### config.mk
export PLATFORM = asap7
export DESIGN_NAME = position_loader
export DESIGN_NICKNAME = d
export VERILOG_FILES = /design/src/rtl/position_loader_pkg.sv /design/src/rtl/position_loader.sv
export SDC_FILE = /design/constraint.sdc
export NUM_CORES = 1
export LEC_CHECK = 0
export ABC_CLOCK_PERIOD_IN_PS = 350
export BUFFER_PORTS_ARGS = -buffer_cell BUFx2_ASAP7_75t_R
export CORE_UTILIZATION = 45
export CORNER = TC
export DETAILED_ROUTE_END_ITERATION = 7
export PLACE_DENSITY = 0.71
export SYNTH_ARGS = -nofsm -noshare
export SYNTH_HDL_FRONTEND = slang
export SYNTH_SLANG_ARGS = --single-unit
### constraint.sdc
# times in ps, capacitances in fF
create_clock -name clk -period 350 [get_ports clk]
set_input_delay 17.5 -clock clk [delete_from_list [all_inputs] [get_ports clk]]
set_output_delay 17.5 -clock clk [all_outputs]
set_load 5 [all_outputs]
### src/rtl/position_loader_pkg.sv
// Shared GPU definitions for the sprite position loader: words per sprite,
// attribute slot order inside a sprite, and the loader FSM state encoding.
package position_loader_pkg;

    localparam int SPRITE_WORDS = 6;

    localparam int ATTR_X  = 0;
    localparam int ATTR_Y  = 1;
    localparam int ATTR_TX = 2;
    localparam int ATTR_TY = 3;
    localparam int ATTR_TW = 4;
    localparam int ATTR_TH = 5;

    typedef enum logic [1:0] {
        IDLE = 2'd0,
        REQ  = 2'd1,
        WAIT = 2'd2,
        FIN  = 2'd3
    } loader_state_e;

endpackage : position_loader_pkg

### src/rtl/position_loader.sv
// Copies count x 6 consecutive memory words into the sprite position register
// bank, one outstanding read at a time, emitting one registered write per word.
module position_loader
    import position_loader_pkg::*;
#(
    parameter int ADDR_WIDTH     = 16,
    parameter int INT_WIDTH      = 16,
    parameter int CLUSTER_SIZE   = 20,
    parameter int MEM_ADDR_WIDTH = 16
) (
    input  logic                              clk,
    input  logic                              rst,
    input  logic                              start,
    input  logic [MEM_ADDR_WIDTH-1:0]         base_addr,
    input  logic [$clog2(CLUSTER_SIZE+1)-1:0] count,
    output logic                              busy,
    output logic                              done,
    output logic                              mem_req_valid,
    input  logic                              mem_req_ready,
    output logic [MEM_ADDR_WIDTH-1:0]         mem_req_addr,
    input  logic                              mem_rsp_valid,
    input  logic [INT_WIDTH-1:0]              mem_rsp_data,
    output logic [ADDR_WIDTH-1:0]             waddr,
    output logic [INT_WIDTH-1:0]              wdata,
    output logic                              wen
);

    localparam int CNT_W     = $clog2(CLUSTER_SIZE + 1);
    localparam int MAX_WORDS = CLUSTER_SIZE * SPRITE_WORDS;
    localparam int IDX_W     = $clog2(MAX_WORDS + 1);

    loader_state_e             state_q, state_d;
    logic [IDX_W-1:0]          idx_q, idx_d;
    logic [IDX_W-1:0]          total_q, total_d;
    logic [MEM_ADDR_WIDTH-1:0] base_q, base_d;
    logic                      busy_q, busy_d;
    logic                      done_q, done_d;
    logic                      mem_req_valid_q, mem_req_valid_d;
    logic [MEM_ADDR_WIDTH-1:0] mem_req_addr_q, mem_req_addr_d;
    logic [ADDR_WIDTH-1:0]     waddr_q, waddr_d;
    logic [INT_WIDTH-1:0]      wdata_q, wdata_d;
    logic                      wen_q, wen_d;

    logic [CNT_W-1:0]          count_clamped;
    logic [IDX_W-1:0]          total_in;
    logic [IDX_W-1:0]          idx_next;

    // Requests beyond the bank capacity are clamped so no write can land past it.
    always_comb begin
        count_clamped = (count > CNT_W'(CLUSTER_SIZE)) ? CNT_W'(CLUSTER_SIZE) : count;
        total_in      = IDX_W'(count_clamped) * IDX_W'(SPRITE_WORDS);
        idx_next      = idx_q + IDX_W'(1);
    end

    // NOTE: every _d gets its hold value first, so no path through the case
    // leaves a signal unassigned and no latch can be inferred.
    always_comb begin
        state_d         = state_q;
        idx_d           = idx_q;
        total_d         = total_q;
        base_d          = base_q;
        busy_d          = busy_q;
        done_d          = 1'b0;
        mem_req_valid_d = mem_req_valid_q;
        mem_req_addr_d  = mem_req_addr_q;
        waddr_d         = waddr_q;
        wdata_d         = wdata_q;
        wen_d           = 1'b0;

        unique case (state_q)
            IDLE: begin
                if (start) begin
                    base_d         = base_addr;
                    total_d        = total_in;
                    idx_d          = '0;
                    mem_req_addr_d = base_addr;
                    if (total_in == '0) begin
                        state_d = FIN;
                        done_d  = 1'b1;
                    end else begin
                        state_d         = REQ;
                        mem_req_valid_d = 1'b1;
                        busy_d          = 1'b1;
                    end
                end
            end

            REQ: begin
                if (mem_req_ready) begin
                    state_d         = WAIT;
                    mem_req_valid_d = 1'b0;
                end
            end

            WAIT: begin
                if (mem_rsp_valid) begin
                    wdata_d = mem_rsp_data;
                    waddr_d = ADDR_WIDTH'(idx_q);
                    wen_d   = (idx_q < IDX_W'(MAX_WORDS));
                    idx_d   = idx_next;
                    if (idx_next == total_q) begin
                        state_d = FIN;
                        done_d  = 1'b1;
                        busy_d  = 1'b0;
                    end else begin
                        state_d         = REQ;
                        mem_req_valid_d = 1'b1;
                        mem_req_addr_d  = base_q + MEM_ADDR_WIDTH'(idx_next);
                    end
                end
            end

            FIN: begin
                state_d = IDLE;
            end

            default: begin
                state_d = IDLE;
            end
        endcase
    end

    // NOTE: reset is synchronous and active-low; non-blocking assignments keep
    // every flop updating from the same pre-edge values.
    always_ff @(posedge clk) begin
        if (!rst) begin
            state_q         <= IDLE;
            idx_q           <= '0;
            total_q         <= '0;
            base_q          <= '0;
            busy_q          <= 1'b0;
            done_q          <= 1'b0;
            mem_req_valid_q <= 1'b0;
            mem_req_addr_q  <= '0;
            waddr_q         <= '0;
            wdata_q         <= '0;
            wen_q           <= 1'b0;
        end else begin
            state_q         <= state_d;
            idx_q           <= idx_d;
            total_q         <= total_d;
            base_q          <= base_d;
            busy_q          <= busy_d;
            done_q          <= done_d;
            mem_req_valid_q <= mem_req_valid_d;
            mem_req_addr_q  <= mem_req_addr_d;
            waddr_q         <= waddr_d;
            wdata_q         <= wdata_d;
            wen_q           <= wen_d;
        end
    end

    assign busy          = busy_q;
    assign done          = done_q;
    assign mem_req_valid = mem_req_valid_q;
    assign mem_req_addr  = mem_req_addr_q;
    assign waddr         = waddr_q;
    assign wdata         = wdata_q;
    assign wen           = wen_q;

endmodule : position_loader

After elaboration in Yosys (flattened, before gate mapping)
Cells that the tools add are included.

Flip-flop bits (word level): 74. Word-level logic and storage cells: 66. Input port bits: 42. Output and inout port bits: 52.

Mux-type cells: 28. Reductions and logical operators: 12. Multiply operators: 1. Eq/ne operators: 10. Magnitude comparators: 2. Add/sub/neg operators: 2.

Operator list (count): $mux W16 (3); $pmux W16 S2 (1); $add A16 B7 Y16 (1); $mux W7 (2); $pmux W7 S2 (1); $ne A2 B2 Y1 const B (6); $mux W1 (11); $mux W2 (5); $reduce_and A3 Y1 (3); $pmux W2 S4 (1); $add A7 B1 Y7 const B (1); $eq A7 B7 Y1 (1); $logic_not A7 Y1 (1); $lt A7 B7 Y1 const B (1); $mul A5 B2 Y6 const B (1); $reduce_and A6 Y1 (1); $gt A5 B5 Y1 const B (1); $mux W5 (1); $reduce_and A5 Y1 (1); $eq A2 B2 Y1 const B (2); $pmux W1 S2 (2); $reduce_and A2 Y1 (2); $reduce_and A4 Y1 (1); $pmux W1 S3 (1); other kinds (4) (4).

Longest topological paths before layout
Gate-level depths: netlist (run 1).

Word-level depth: 7. Gate-level depth with buffers: 11. Mapped depth without buffers: 8.

Least setup slack after synthesis (run 1)
No wires, ideal clock.

Path type: register to register. Start point: register idx_q[3]. End point: register mem_req_addr_q[9], in the netlist mem_req_addr[9]. Clock period less this slack: 387.5 ps. Library setup time: 5.1 ps. Setup slack: -37.5 ps. Stages on the path, launching flop included: 12. Data required time: 344.9 ps. Buffers on the path: 3. Arrival time: 382.4 ps. Path through: DFFHQNx1 -> BUFx6f -> OR5x1 -> BUFx6f -> NOR2x1 -> XNOR2x2 -> OR2x2 -> OA211x2 -> BUFx6f -> OR2x2 -> OR5x1 -> AND3x2.

Word-level cells in the longest chain between the ends: 5. Elaborated cells on any way between the ends: 8. Classes of those cells: add/sub (2); eq/ne (2); mux (3); reduce/logical (1).

RTL lines: from (decl) (line position_loader.sv:33) `logic [IDX_W-1:0] idx_q, idx_d;`; from (signal assigned) (line position_loader.sv:140) `idx_q <= idx_d;`; $add A7 B1 Y7 * (line position_loader.sv:52) `idx_next = idx_q + IDX_W'(1);`; $add A16 B7 Y16 (line position_loader.sv:108) `mem_req_addr_d = base_q + MEM_ADDR_WIDTH'(idx_next);`; $mux W16 (line position_loader.sv:101) `if (idx_next == total_q) begin`; $mux W16 (line position_loader.sv:96) `if (mem_rsp_valid) begin`; $pmux W16 S2 (line position_loader.sv:70) `unique case (state_q)`; to (signal assigned) (line position_loader.sv:146) `mem_req_addr_q <= mem_req_addr_d;`; to (decl) (line position_loader.sv:39) `logic [MEM_ADDR_WIDTH-1:0] mem_req_addr_q, mem_req_addr_d;`.

Every way passes the cells marked *; elsewhere a longest branch is shown, timed or not. The select of a mux whose other input is x is not followed. A chain may end at the register's enable or synchronous reset.

Worst setup path after layout (run 1)
Start point: register idx_q[2]. End point: register mem_req_addr_q[12], in the netlist mem_req_addr[12].

Same word-level chain as after synthesis.

==> impl_metrics.yaml, run 1 <==
status:
  outcome: "finished, violations left"
  violations: "setup timing"
drt:
  drc: 0
  drt_iter0_markers: 103
  dr_wl_m3_um: 653
  finalWirelength_um: 1350
  routed.top_layer: "M5"
  vias_per_cell: 6.72
  num_vias: 4938
  drt.antenna.violating_nets: 0
  routed-wl-m4_um: 94
  detail_route.wl_per_cell_um: 1.84
  wirelength_m2_um: 546
  drt_first_pass_iters: 4
timing:
  fin_ws_ps: -20.2
  max_freq_mhz: 2700
  setup-violations-final: 16
  hold_viol_final: 0
  relSlewSlack_pct: 57.6
  hold_ws_ps: 3.76
  period_minus_slack_ps: 370
  fin_tns_setup_ps: -181
  clock-skew-final_ps: 3.66
  finalCritPeriodShare_pct: 106
  worst_pin_slew_ps: 136
  slew_violations: 0
  rsz0062_at_grt: "true"
clocking:
  tritoncts: "done"
  clk_path_buf_depth: 2
  cts_buffers: 9
  root_buffer: "BUFx4"
  insertion_delay_ps: 63
  htree_levels: 3
  path_clk_slew_ps: 24
  cts_sinks: 74
synthesis:
  syn_inst: 508
  syn_area_um2: 61.9
  netlist.area_leader.share_pct: 34.8
  ys_seq_area_share_pct: 34.8
  avgSynthCellArea_um2: 0.122
  synth_cell_types: 34
  ys_ff_latch: 74
  synth_area_leaders: "DFFHQNx1, OA211x2, NAND2x1"
  yosysTopAreaCell: "DFFHQNx1"
  ys_warn_count: 1
layout:
  fin_cells: 735
  fillers: 735
  final_common_cell: "BUFx2"
  diodes: 0
  layout.nets: 686
  mostFrequentLayoutCells: "BUFx2, DFFHQNx1, INVx1"
  drive_gt1_share_pct: 51.9
  syn_to_final_growth_pct: 24.8
grt:
  grt_usage_pct: 8.60
  grt_pass1_wl_um: 2140
  grt_overflow: 0
  grt_max_degree: 38
  grt_pass1_vias: 4683
placement:
  gp_congestion: 0.577
  port_buffers: 84
  place_hpwl_um: 969
  post-place-ws_ps: -25.3
  dp.cells: 680
die:
  io-pin-count: 94
  core_region_area_um2: 135
  die_area_um2: 189
  fp.dieW_um: 13.7
  die_height_um: 13.7
  rows: 43
  initial_core_util_pct: 45.7
critical_path:
  end_kind: "flip-flop"
  cp_data_arrival_time_ps: 431
  cp_max_fo: 5
  reg2reg_slack_ps: -20
  required_ps: 411
  cp-start-kind: "flip-flop"
  critPathKind: "reg -> reg"
worst_hold_path:
  hold_path.class: "in -> reg"
power_and_ir_drop:
  p_leak_nw: 76.6
  vdd_drop_max_mv: 2.95
  p_total_mw: 0.630
  power_density_nw_per_um2: 8150
flow_run:
  cap_viol_max_count: 0
==> final timing paths <==
check,to,startpoint,cells past startpoint
max,mem_req_addr[12]$_SDFFE_PN0P_,idx_q[2]$_SDFFE_PN0P_,9
min,base_q[5]$_SDFFE_PN0P_,base_addr[5],3
max reg2reg,mem_req_addr[12]$_SDFFE_PN0P_,idx_q[2]$_SDFFE_PN0P_,9
min reg2reg,mem_req_addr[10]$_SDFFE_PN0P_,mem_req_addr[10]$_SDFFE_PN0P_,2
==> power by group <==
part           switching, mW  leakage, nW  internal (mW)
Combinational         0.0790         57.5         0.0728
Sequential            0.0128         16.5          0.273
Clock                 0.0937         2.65         0.0989
==> per-stage QoR <==
stage	area (um^2)	utilization [%]
floorplan	62.7	-
global placement	71.1	52.5
detailed placement	71.1	52.5
CTS	76.0	56.1
global route	77.3	57.1
finish	77.3	57.1
==> critical path: stages (launching register included) <==
cell	delay [ps]
DFFHQNx1	60
OR5x1	67
BUFx6f	28
NOR2x2	11
XNOR2x2	40
OR2x2	27
OA211x2	41
OR5x1	49
OA21x2	20
AO21x2	24
==> flip-flops by register name, summed over array words and instances (netlist names) <==
register and cells:
base_q 16, mem_req_addr 16, wdata 16, idx_q 7, waddr 7, total_q 6, state_q 2, busy 1
done 1, mem_req_valid 1, wen 1
==> cell families after synthesis <==
logic type               share of synthesized area, %
AO/OA/AOI/OAI                                    26.2
XOR/XNOR                                         6.26
adder cells (fa/ha/maj)                         0.424
buffers and inverters                            11.0
flip-flops                                       34.8
other                                          0.0706
AND/OR/NAND/NOR                                  21.2
==> area by class of cell <==
type	instances	area [um^2]	share of cell area, %
well taps	86	2.51	3.24
clock buffers	13	1.74	2.24
flip-flops and latches	74	21.6	27.9
multi-input cells	317	34.2	44.3
tie cells	9	0.394	0.509
clock inverters	3	0.496	0.641
repair buffers	160	13.2	17.1
inverters	73	3.19	4.13
==> cell usage after synthesis <==
library cell,n
OR3x1,19
BUFx3,2
AND2x4,1
BUFx6f,4
AND2x2,11
BUFx2,39
AOI21x1,9
MAJx2,2
XOR2x2,6
AND3x1,15
AO21x1,15
AND5x1,3
OAI21x1,12
TIELOx1,1
OR2x2,22
NOR2x1,20
AOI22x1,1
OAI22x1,3
XNOR2x1,2
AOI211x1,1
NOR3x1,1
DFFHQNx1,74
AO32x1,5
OA31x2,1
OA211x2,61
AO21x2,1
XNOR2x2,16
OR4x1,8
AOI221x1,1
INVx1,73
OR5x1,4
OA21x2,34
AND3x2,1
NAND2x1,40
==> per-layer routing <==
metal	up-vias	global-route usage [%]
M7	-	0
M2	2637	19.8
M1	1972	-
M3	259	17.0
M6	0	0
M5	0	3.22
M4	70	2.00
==> timing repair <==
action	CTS	global route
hold endpoints to repair	22	6
gates cloned	2	0
setup buffers	6	8
pin swaps	17	18
resized for setup	8	3
endpoints found under the setup margin	18	20
hold buffers	18	6
(Power assumes the default switching activity.)
==> run 2: changes to the inputs <==
--- a/config.mk
+++ b/config.mk
@@ -7,10 +7,9 @@
 export LEC_CHECK = 0
 export ABC_CLOCK_PERIOD_IN_PS = 350
 export BUFFER_PORTS_ARGS = -buffer_cell BUFx2_ASAP7_75t_R
-export CORE_UTILIZATION = 45
+export CORE_UTILIZATION = 30
 export CORNER = TC
 export DETAILED_ROUTE_END_ITERATION = 7
-export PLACE_DENSITY = 0.71
 export SYNTH_ARGS = -nofsm -noshare
 export SYNTH_HDL_FRONTEND = slang
 export SYNTH_SLANG_ARGS = --single-unit
==> constraint.sdc (replaced) <==
# times in ps, capacitances in fF
create_clock -name clk -period 350 [get_ports clk]
set_input_delay 70 -clock clk [delete_from_list [all_inputs] [get_ports clk]]
set_output_delay 70 -clock clk [all_outputs]
set_load 5 [all_outputs]
==> impl_metrics.yaml, run 2 (synthesized netlist as in run 1, its figures left out) <==
drt:
  drt_first_pass_iters: 4
  vias_per_cell: 6.65
  detail_route.wl_per_cell_um: 1.95
  finalWirelength_um: 1430
  drt_iter0_markers: 123
  drt.antenna.violating_nets: 0
  num_vias: 4889
  drc: 0
placement:
  gp_congestion: 0.560
  place_hpwl_um: 1040
  dp.cells: 702
  port_buffers: 84
  post-place-ws_ps: -20.4
  place_area_um2: 72.1
layout:
  syn_to_final_growth_pct: 22.0
  fin_area_um2: 75.5
  layout.nets: 668
  final_common_cell: "BUFx2"
  drive_gt1_share_pct: 50.9
  mostFrequentLayoutCells: "BUFx2, DFFHQNx1, INVx1"
  fin_util_pct: 37.6
  fin_cells: 735
  diodes: 0
grt:
  grt_pass1_wl_um: 2170
  grt_pass1_vias: 4467
  grt_max_degree: 38
  grt_usage_pct: 6.43
  grt_overflow: 0
critical_path:
  r2r_cells: 9
  critPathKind: "reg -> reg"
  critPathSlowestCell: "OR5x1"
  cp-startpoint: "idx_q[3]$_SDFFE_PN0P_"
  required_ps: 411
  rr_endpoint: "mem_req_addr[9]$_SDFFE_PN0P_"
  critPathCapture: "mem_req_addr[9]$_SDFFE_PN0P_"
  worstReg2RegStart: "idx_q[3]$_SDFFE_PN0P_"
  cp_max_fo: 8
  cp-start-kind: "flip-flop"
  crit_cells: 9
  cp_data_arrival_time_ps: 432
  crit_family: "simple AND/OR/NAND/NOR gates"
  crit_buf_inv: 1
  reg2reg_slack_ps: -20
  end_kind: "flip-flop"
  slowest_delay_ps: 63
  crit_chain: "OR5x1, BUFx6f, NOR2x2, XNOR2x2, OR2x2, OA211x2, OR2x2, OR5x1, AND3x2"
timing:
  hold_viol_final: 0
  max_freq_mhz: 2700
  relSlewSlack_pct: 56.3
  rsz0062_at_grt: "true"
  finalCritPeriodShare_pct: 106
  clock-skew-final_ps: 4.06
  period_minus_slack_ps: 370
  fin_tns_setup_ps: -145
  worst_pin_slew_ps: 140
  fin_ws_ps: -20.4
  slew_violations: 0
  setup-violations-final: 14
die:
  die_height_um: 16.4
  rows: 52
  initial_core_util_pct: 30.8
  fp.dieW_um: 16.4
  io-pin-count: 94
  die_area_um2: 268
  core_region_area_um2: 201
power_and_ir_drop:
  p_leak_nw: 74.1
  power_density_nw_per_um2: 7760
  vdd_drop_max_mv: 1.71
clocking:
  htree_levels: 3
  cts_sinks: 74
  clk_path_buf_depth: 2
  cts_hold_buf: 0
  cts_buffers: 9
  tritoncts: "done"
  root_buffer: "BUFx4"
  insertion_delay_ps: 65
  path_clk_slew_ps: 24
status:
  outcome: "finished, violations left"
  violations: "setup timing"
flow_run:
  cap_viol_max_count: 0
worst_hold_path:
  hold_path.class: "in -> reg"
-- run 2: cell type report --
class / instances / area, um^2
tap: 104 / 3.03
timing repair buffer: 144 / 11.8
clock inverter: 2 / 0.146
sequential: 74 / 21.6
inverter: 73 / 3.19
fill: 984 / 125
tie: 9 / 0.394
multi-input combinational: 315 / 34.0
clock buffer: 14 / 1.33
-- run 2: worst min path at each step --
stage | startpoint | cells after the start | end | slack [ps]
after global routing | base_addr[11] | 2 | base_q[11]$_SDFFE_PN0P_ | 31
final | base_addr[1] | 2 | base_q[1]$_SDFFE_PN0P_ | 37
after detailed placement | mem_req_addr[8]$_SDFFE_PN0P_ | 2 | mem_req_addr[8]$_SDFFE_PN0P_ | 64
after floorplan | mem_req_addr[10]$_SDFFE_PN0P_ | 2 | mem_req_addr[10]$_SDFFE_PN0P_ | 61
after global placement | mem_req_addr[8]$_SDFFE_PN0P_ | 2 | mem_req_addr[8]$_SDFFE_PN0P_ | 63
after CTS | base_addr[11] | 2 | base_q[11]$_SDFFE_PN0P_ | 34
-- run 2: routing by layer --
layer	up-vias	wire, um	track usage (%)
M1	1930	-	-
M2	2615	566	14.6
M6	0	0	0
M4	75	122	1.99
M5	0	72	2.64
M7	-	0	0
M3	269	668	12.2
-- run 2: metrics by stage --
| step | power [mW] | hold slack [ps] |
|---|---|---|
| after floorplan | 0.407 | 61.3 |
| after global placement | 0.438 | 63.3 |
| after detailed placement | 0.439 | 63.6 |
| after CTS | 0.586 | 34.3 |
| after global routing | 0.606 | 30.5 |
| final | 0.586 | 36.6 |
-- run 2: where the power goes --
| group | total (mW) | switching, mW | leakage, nW | internal (mW) |
|---|---|---|---|---|
| Clock | 0.152 | 0.0873 | 1.64 | 0.0648 |
| Combinational | 0.149 | 0.0783 | 56.0 | 0.0701 |
| Sequential | 0.285 | 0.0126 | 16.5 | 0.273 |
| Total | 0.586 | 0.178 | 74.1 | 0.408 |
-- run 2: what timing repair did --
item,CTS,global route
setup buffers,4,12
gates resized for setup,0,9
gates cloned,0,1
endpoints found under the setup margin,13,16
pin swaps,7,14
==> run 3: changes to the inputs <==
--- a/config.mk
+++ b/config.mk
@@ -5,6 +5,7 @@
 export SDC_FILE = /design/constraint.sdc
 export NUM_CORES = 1
 export LEC_CHECK = 0
+export ABC_AREA = 1
 export ABC_CLOCK_PERIOD_IN_PS = 350
 export BUFFER_PORTS_ARGS = -buffer_cell BUFx2_ASAP7_75t_R
 export CORE_UTILIZATION = 30
==> impl_metrics.yaml, run 3 <==
die:
  die_area_um2: 265
  fp.dieW_um: 16.3
  core_region_area_um2: 199
  io-pin-count: 94
  die_height_um: 16.3
  initial_core_util_pct: 30.6
  rows: 52
critical_path:
  required_ps: 397
  cp-start-kind: "flip-flop"
  cp-startpoint: "idx_q[0]$_SDFFE_PN0P_"
  rr_endpoint: "mem_req_addr[15]$_SDFFE_PN0P_"
  cp_data_arrival_time_ps: 399
  crit_chain: "BUFx3, XOR2x2, XOR2x2, NAND2x1, INVx1, OAI21x1, OAI21x1, AOI21x1, BUFx3, NOR3x1, OAI21x1, OAI21x1, AOI21x1"
  critPathSlowestCell: "DFFHQNx2"
  crit_family: "compound AO/OA/AOI/OAI gates"
  end_kind: "flip-flop"
  worstReg2RegStart: "idx_q[0]$_SDFFE_PN0P_"
  cp_max_fo: 3
  r2r_cells: 13
  cpMostUsedCell: "OAI21x1"
  critPathKind: "reg -> reg"
  reg2reg_slack_ps: -2
  crit_buf_inv: 3
  slowest_delay_ps: 73
clocking:
  insertion_delay_ps: 64
  cts_sinks: 74
  htree_levels: 3
  cts_buffers: 9
  clk_path_buf_depth: 2
  root_buffer: "BUFx4"
  path_clk_slew_ps: 25
  cts_hold_buf: 0
  tritoncts: "done"
synthesis:
  ys_warn_count: 1
  ys_seq_area_share_pct: 35.3
  synthArstFlopShare_pct: 0
  yosys-top-cells-count: "INVx1, OA21x2, DFFHQNx1"
  ys_ff_latch: 74
  netlist.area_leader.share_pct: 35.3
  synth_cell_types: 35
  syn_inst: 512
  syn_area_um2: 61.1
  avgSynthCellArea_um2: 0.119
  yosysTopAreaCell: "DFFHQNx1"
  synth_area_leaders: "DFFHQNx1, OA21x2, AOI21x1"
  synth.most_common_cell: "INVx1"
  ys.flop_type: "DFFHQNx1"
timing:
  clock-skew-final_ps: 4.30
  max_freq_mhz: 2840
  fin_ws_ps: -1.74
  relSlewSlack_pct: 38.1
  setup-violations-final: 1
  finalCritPeriodShare_pct: 100
  slew_violations: 0
  rsz0062_at_grt: "true"
  worst_pin_slew_ps: 198
  hold_viol_final: 0
  period_minus_slack_ps: 352
drt:
  drt_first_pass_iters: 3
  num_vias: 4504
  drc: 0
  finalWirelength_um: 1310
  dr_wl_m3_um: 601
  drt_iter0_markers: 83
  detail_route.wl_per_cell_um: 1.77
  wirelength_m2_um: 554
  vias_per_cell: 6.10
  routed-wl-m4_um: 77
  drt.antenna.violating_nets: 0
grt:
  grt_max_degree: 48
  grt_overflow: 0
  grt_usage_pct: 6.24
  grt_pass1_vias: 4507
  grt_pass1_wl_um: 2110
placement:
  place_hpwl_um: 994
  gp_congestion: 0.546
  port_buffers: 84
  post-place-ws_ps: -4.78
power_and_ir_drop:
  p_leak_nw: 72.0
  power_density_nw_per_um2: 10200
  vdd_drop_max_mv: 2.14
layout:
  mostFrequentLayoutCells: "INVx1, BUFx2, OA21x2"
  syn_to_final_growth_pct: 23.6
  fin_util_pct: 37.9
  drive_gt1_share_pct: 45.0
  diodes: 0
  layout.nets: 671
  final_common_cell: "INVx1"
  fillers: 1028
worst_hold_path:
  whs_path_depth: 2
  hold_path.class: "in -> reg"
  min_to: "wdata[0]$_SDFFE_PN0P_"
  min_from: "mem_rsp_data[0]"
status:
  outcome: "finished, violations left"
  violations: "setup timing"
flow_run:
  cap_viol_max_count: 0
==> run 3: cell count changes after synthesis, sizes merged, moves of 13 or more <==
cell / previous run / this run
BUF: 45 / 31
AO21: 16 / 36
OA211: 61 / 2
AOI21: 9 / 40
XNOR2: 18 / 5
INV: 73 / 95
OR2: 22 / 1
OA21: 34 / 82
==> run 3: logic make-up (layout without fill, tap and decap cells) <==
logic type | after synthesis | after routing | synth area share [%]
AND/OR/NAND/NOR | 106 | 106 | 16.6
adder cells (fa/ha/maj) | 2 | 2 | 0.430
flip-flops | 74 | 74 | 35.3
other | 1 | 9 | 0.0716
buffers and inverters | 126 | 240 | 10.9
XOR/XNOR | 16 | 16 | 4.20
AO/OA/AOI/OAI | 187 | 187 | 32.5
==> run 3: worst max path at each step <==
| stage | slack (ps) | cells past startpoint | end |
|---|---|---|---|
| global route | -15 | 12 | mem_req_addr[11]$_SDFFE_PN0P_ |
| CTS | -2 | 12 | mem_req_addr[11]$_SDFFE_PN0P_ |
| finish | -2 | 13 | mem_req_addr[15]$_SDFFE_PN0P_ |
| floorplan | -15 | 13 | mem_req_addr[3]$_SDFFE_PN0P_ |
| global placement | 1 | 13 | mem_req_addr[9]$_SDFFE_PN0P_ |
| detailed placement | -5 | 13 | mem_req_addr[9]$_SDFFE_PN0P_ |
==> run 3: repair_timing <==
item / 4_1_cts / 5_1_grt
gates resized for setup: 2 / 13
setup buffers: 4 / 1
endpoints found under the hold margin: 0 / 0
gates cloned: 1 / 0
pin swaps: 5 / 5
setup endpoints to repair: 14 / 16
==> run 3: layout make-up <==
class                           instances  area [um^2]  share of cell area, %
Tie cell                                9        0.394                  0.521
Timing Repair Buffer                  129         10.9                   14.5
Sequential cell                        74         21.6                   28.6
Inverter                               95         4.29                   5.68
Clock buffer                           15         2.11                   2.80
Clock inverter                          1        0.102                  0.135
Tap cell                              104         3.03                   4.02
Multi-Input combinational cell        311         33.1                   43.8
==> run 3: layer usage <==
layer | share of wire (%) | track usage, % | vias up
M7 | 0 | 0 | -
M6 | 0 | 0 | 0
M5 | 5.4 | 3.06 | 0
M4 | 5.9 | 1.61 | 72
M3 | 46 | 11.9 | 190
M2 | 42 | 13.9 | 2364
M1 | - | - | 1878
==> run 3: where the power goes <==
part | internal (mW) | total (mW) | switching [mW]
registers | 0.292 | 0.311 | 0.0182
clock network | 0.118 | 0.208 | 0.0909
logic | 0.113 | 0.251 | 0.138
==> run 3: metrics by stage <==
step / hold WS [ps] / cells / power (mW) / TNS [ps] / instance area, um^2
finish: 25.7 / 738 / 0.769 / -1.74 / 75.5
global route: 20.5 / 738 / 0.795 / -193 / 75.5
CTS: 22.8 / 737 / 0.766 / -3.25 / 74.8
detailed placement: 54.7 / 717 / 0.562 / -10.9 / 72.1
global placement: 53.6 / 717 / 0.560 / 0 / 72.1
floorplan: 51.4 / 520 / 0.508 / -161 / 61.5
==> run 3: worst register-to-register path, stage by stage, from the launching register on <==
cell and delay (ps):
DFFHQNx2 73, BUFx3 30, XOR2x2 38, XOR2x2 31
NAND2x1 14, INVx1 12, OAI21x1 18, OAI21x1 18
AOI21x1 23, BUFx3 25, NOR3x1 13, OAI21x1 16
OAI21x1 13, AOI21x1 13
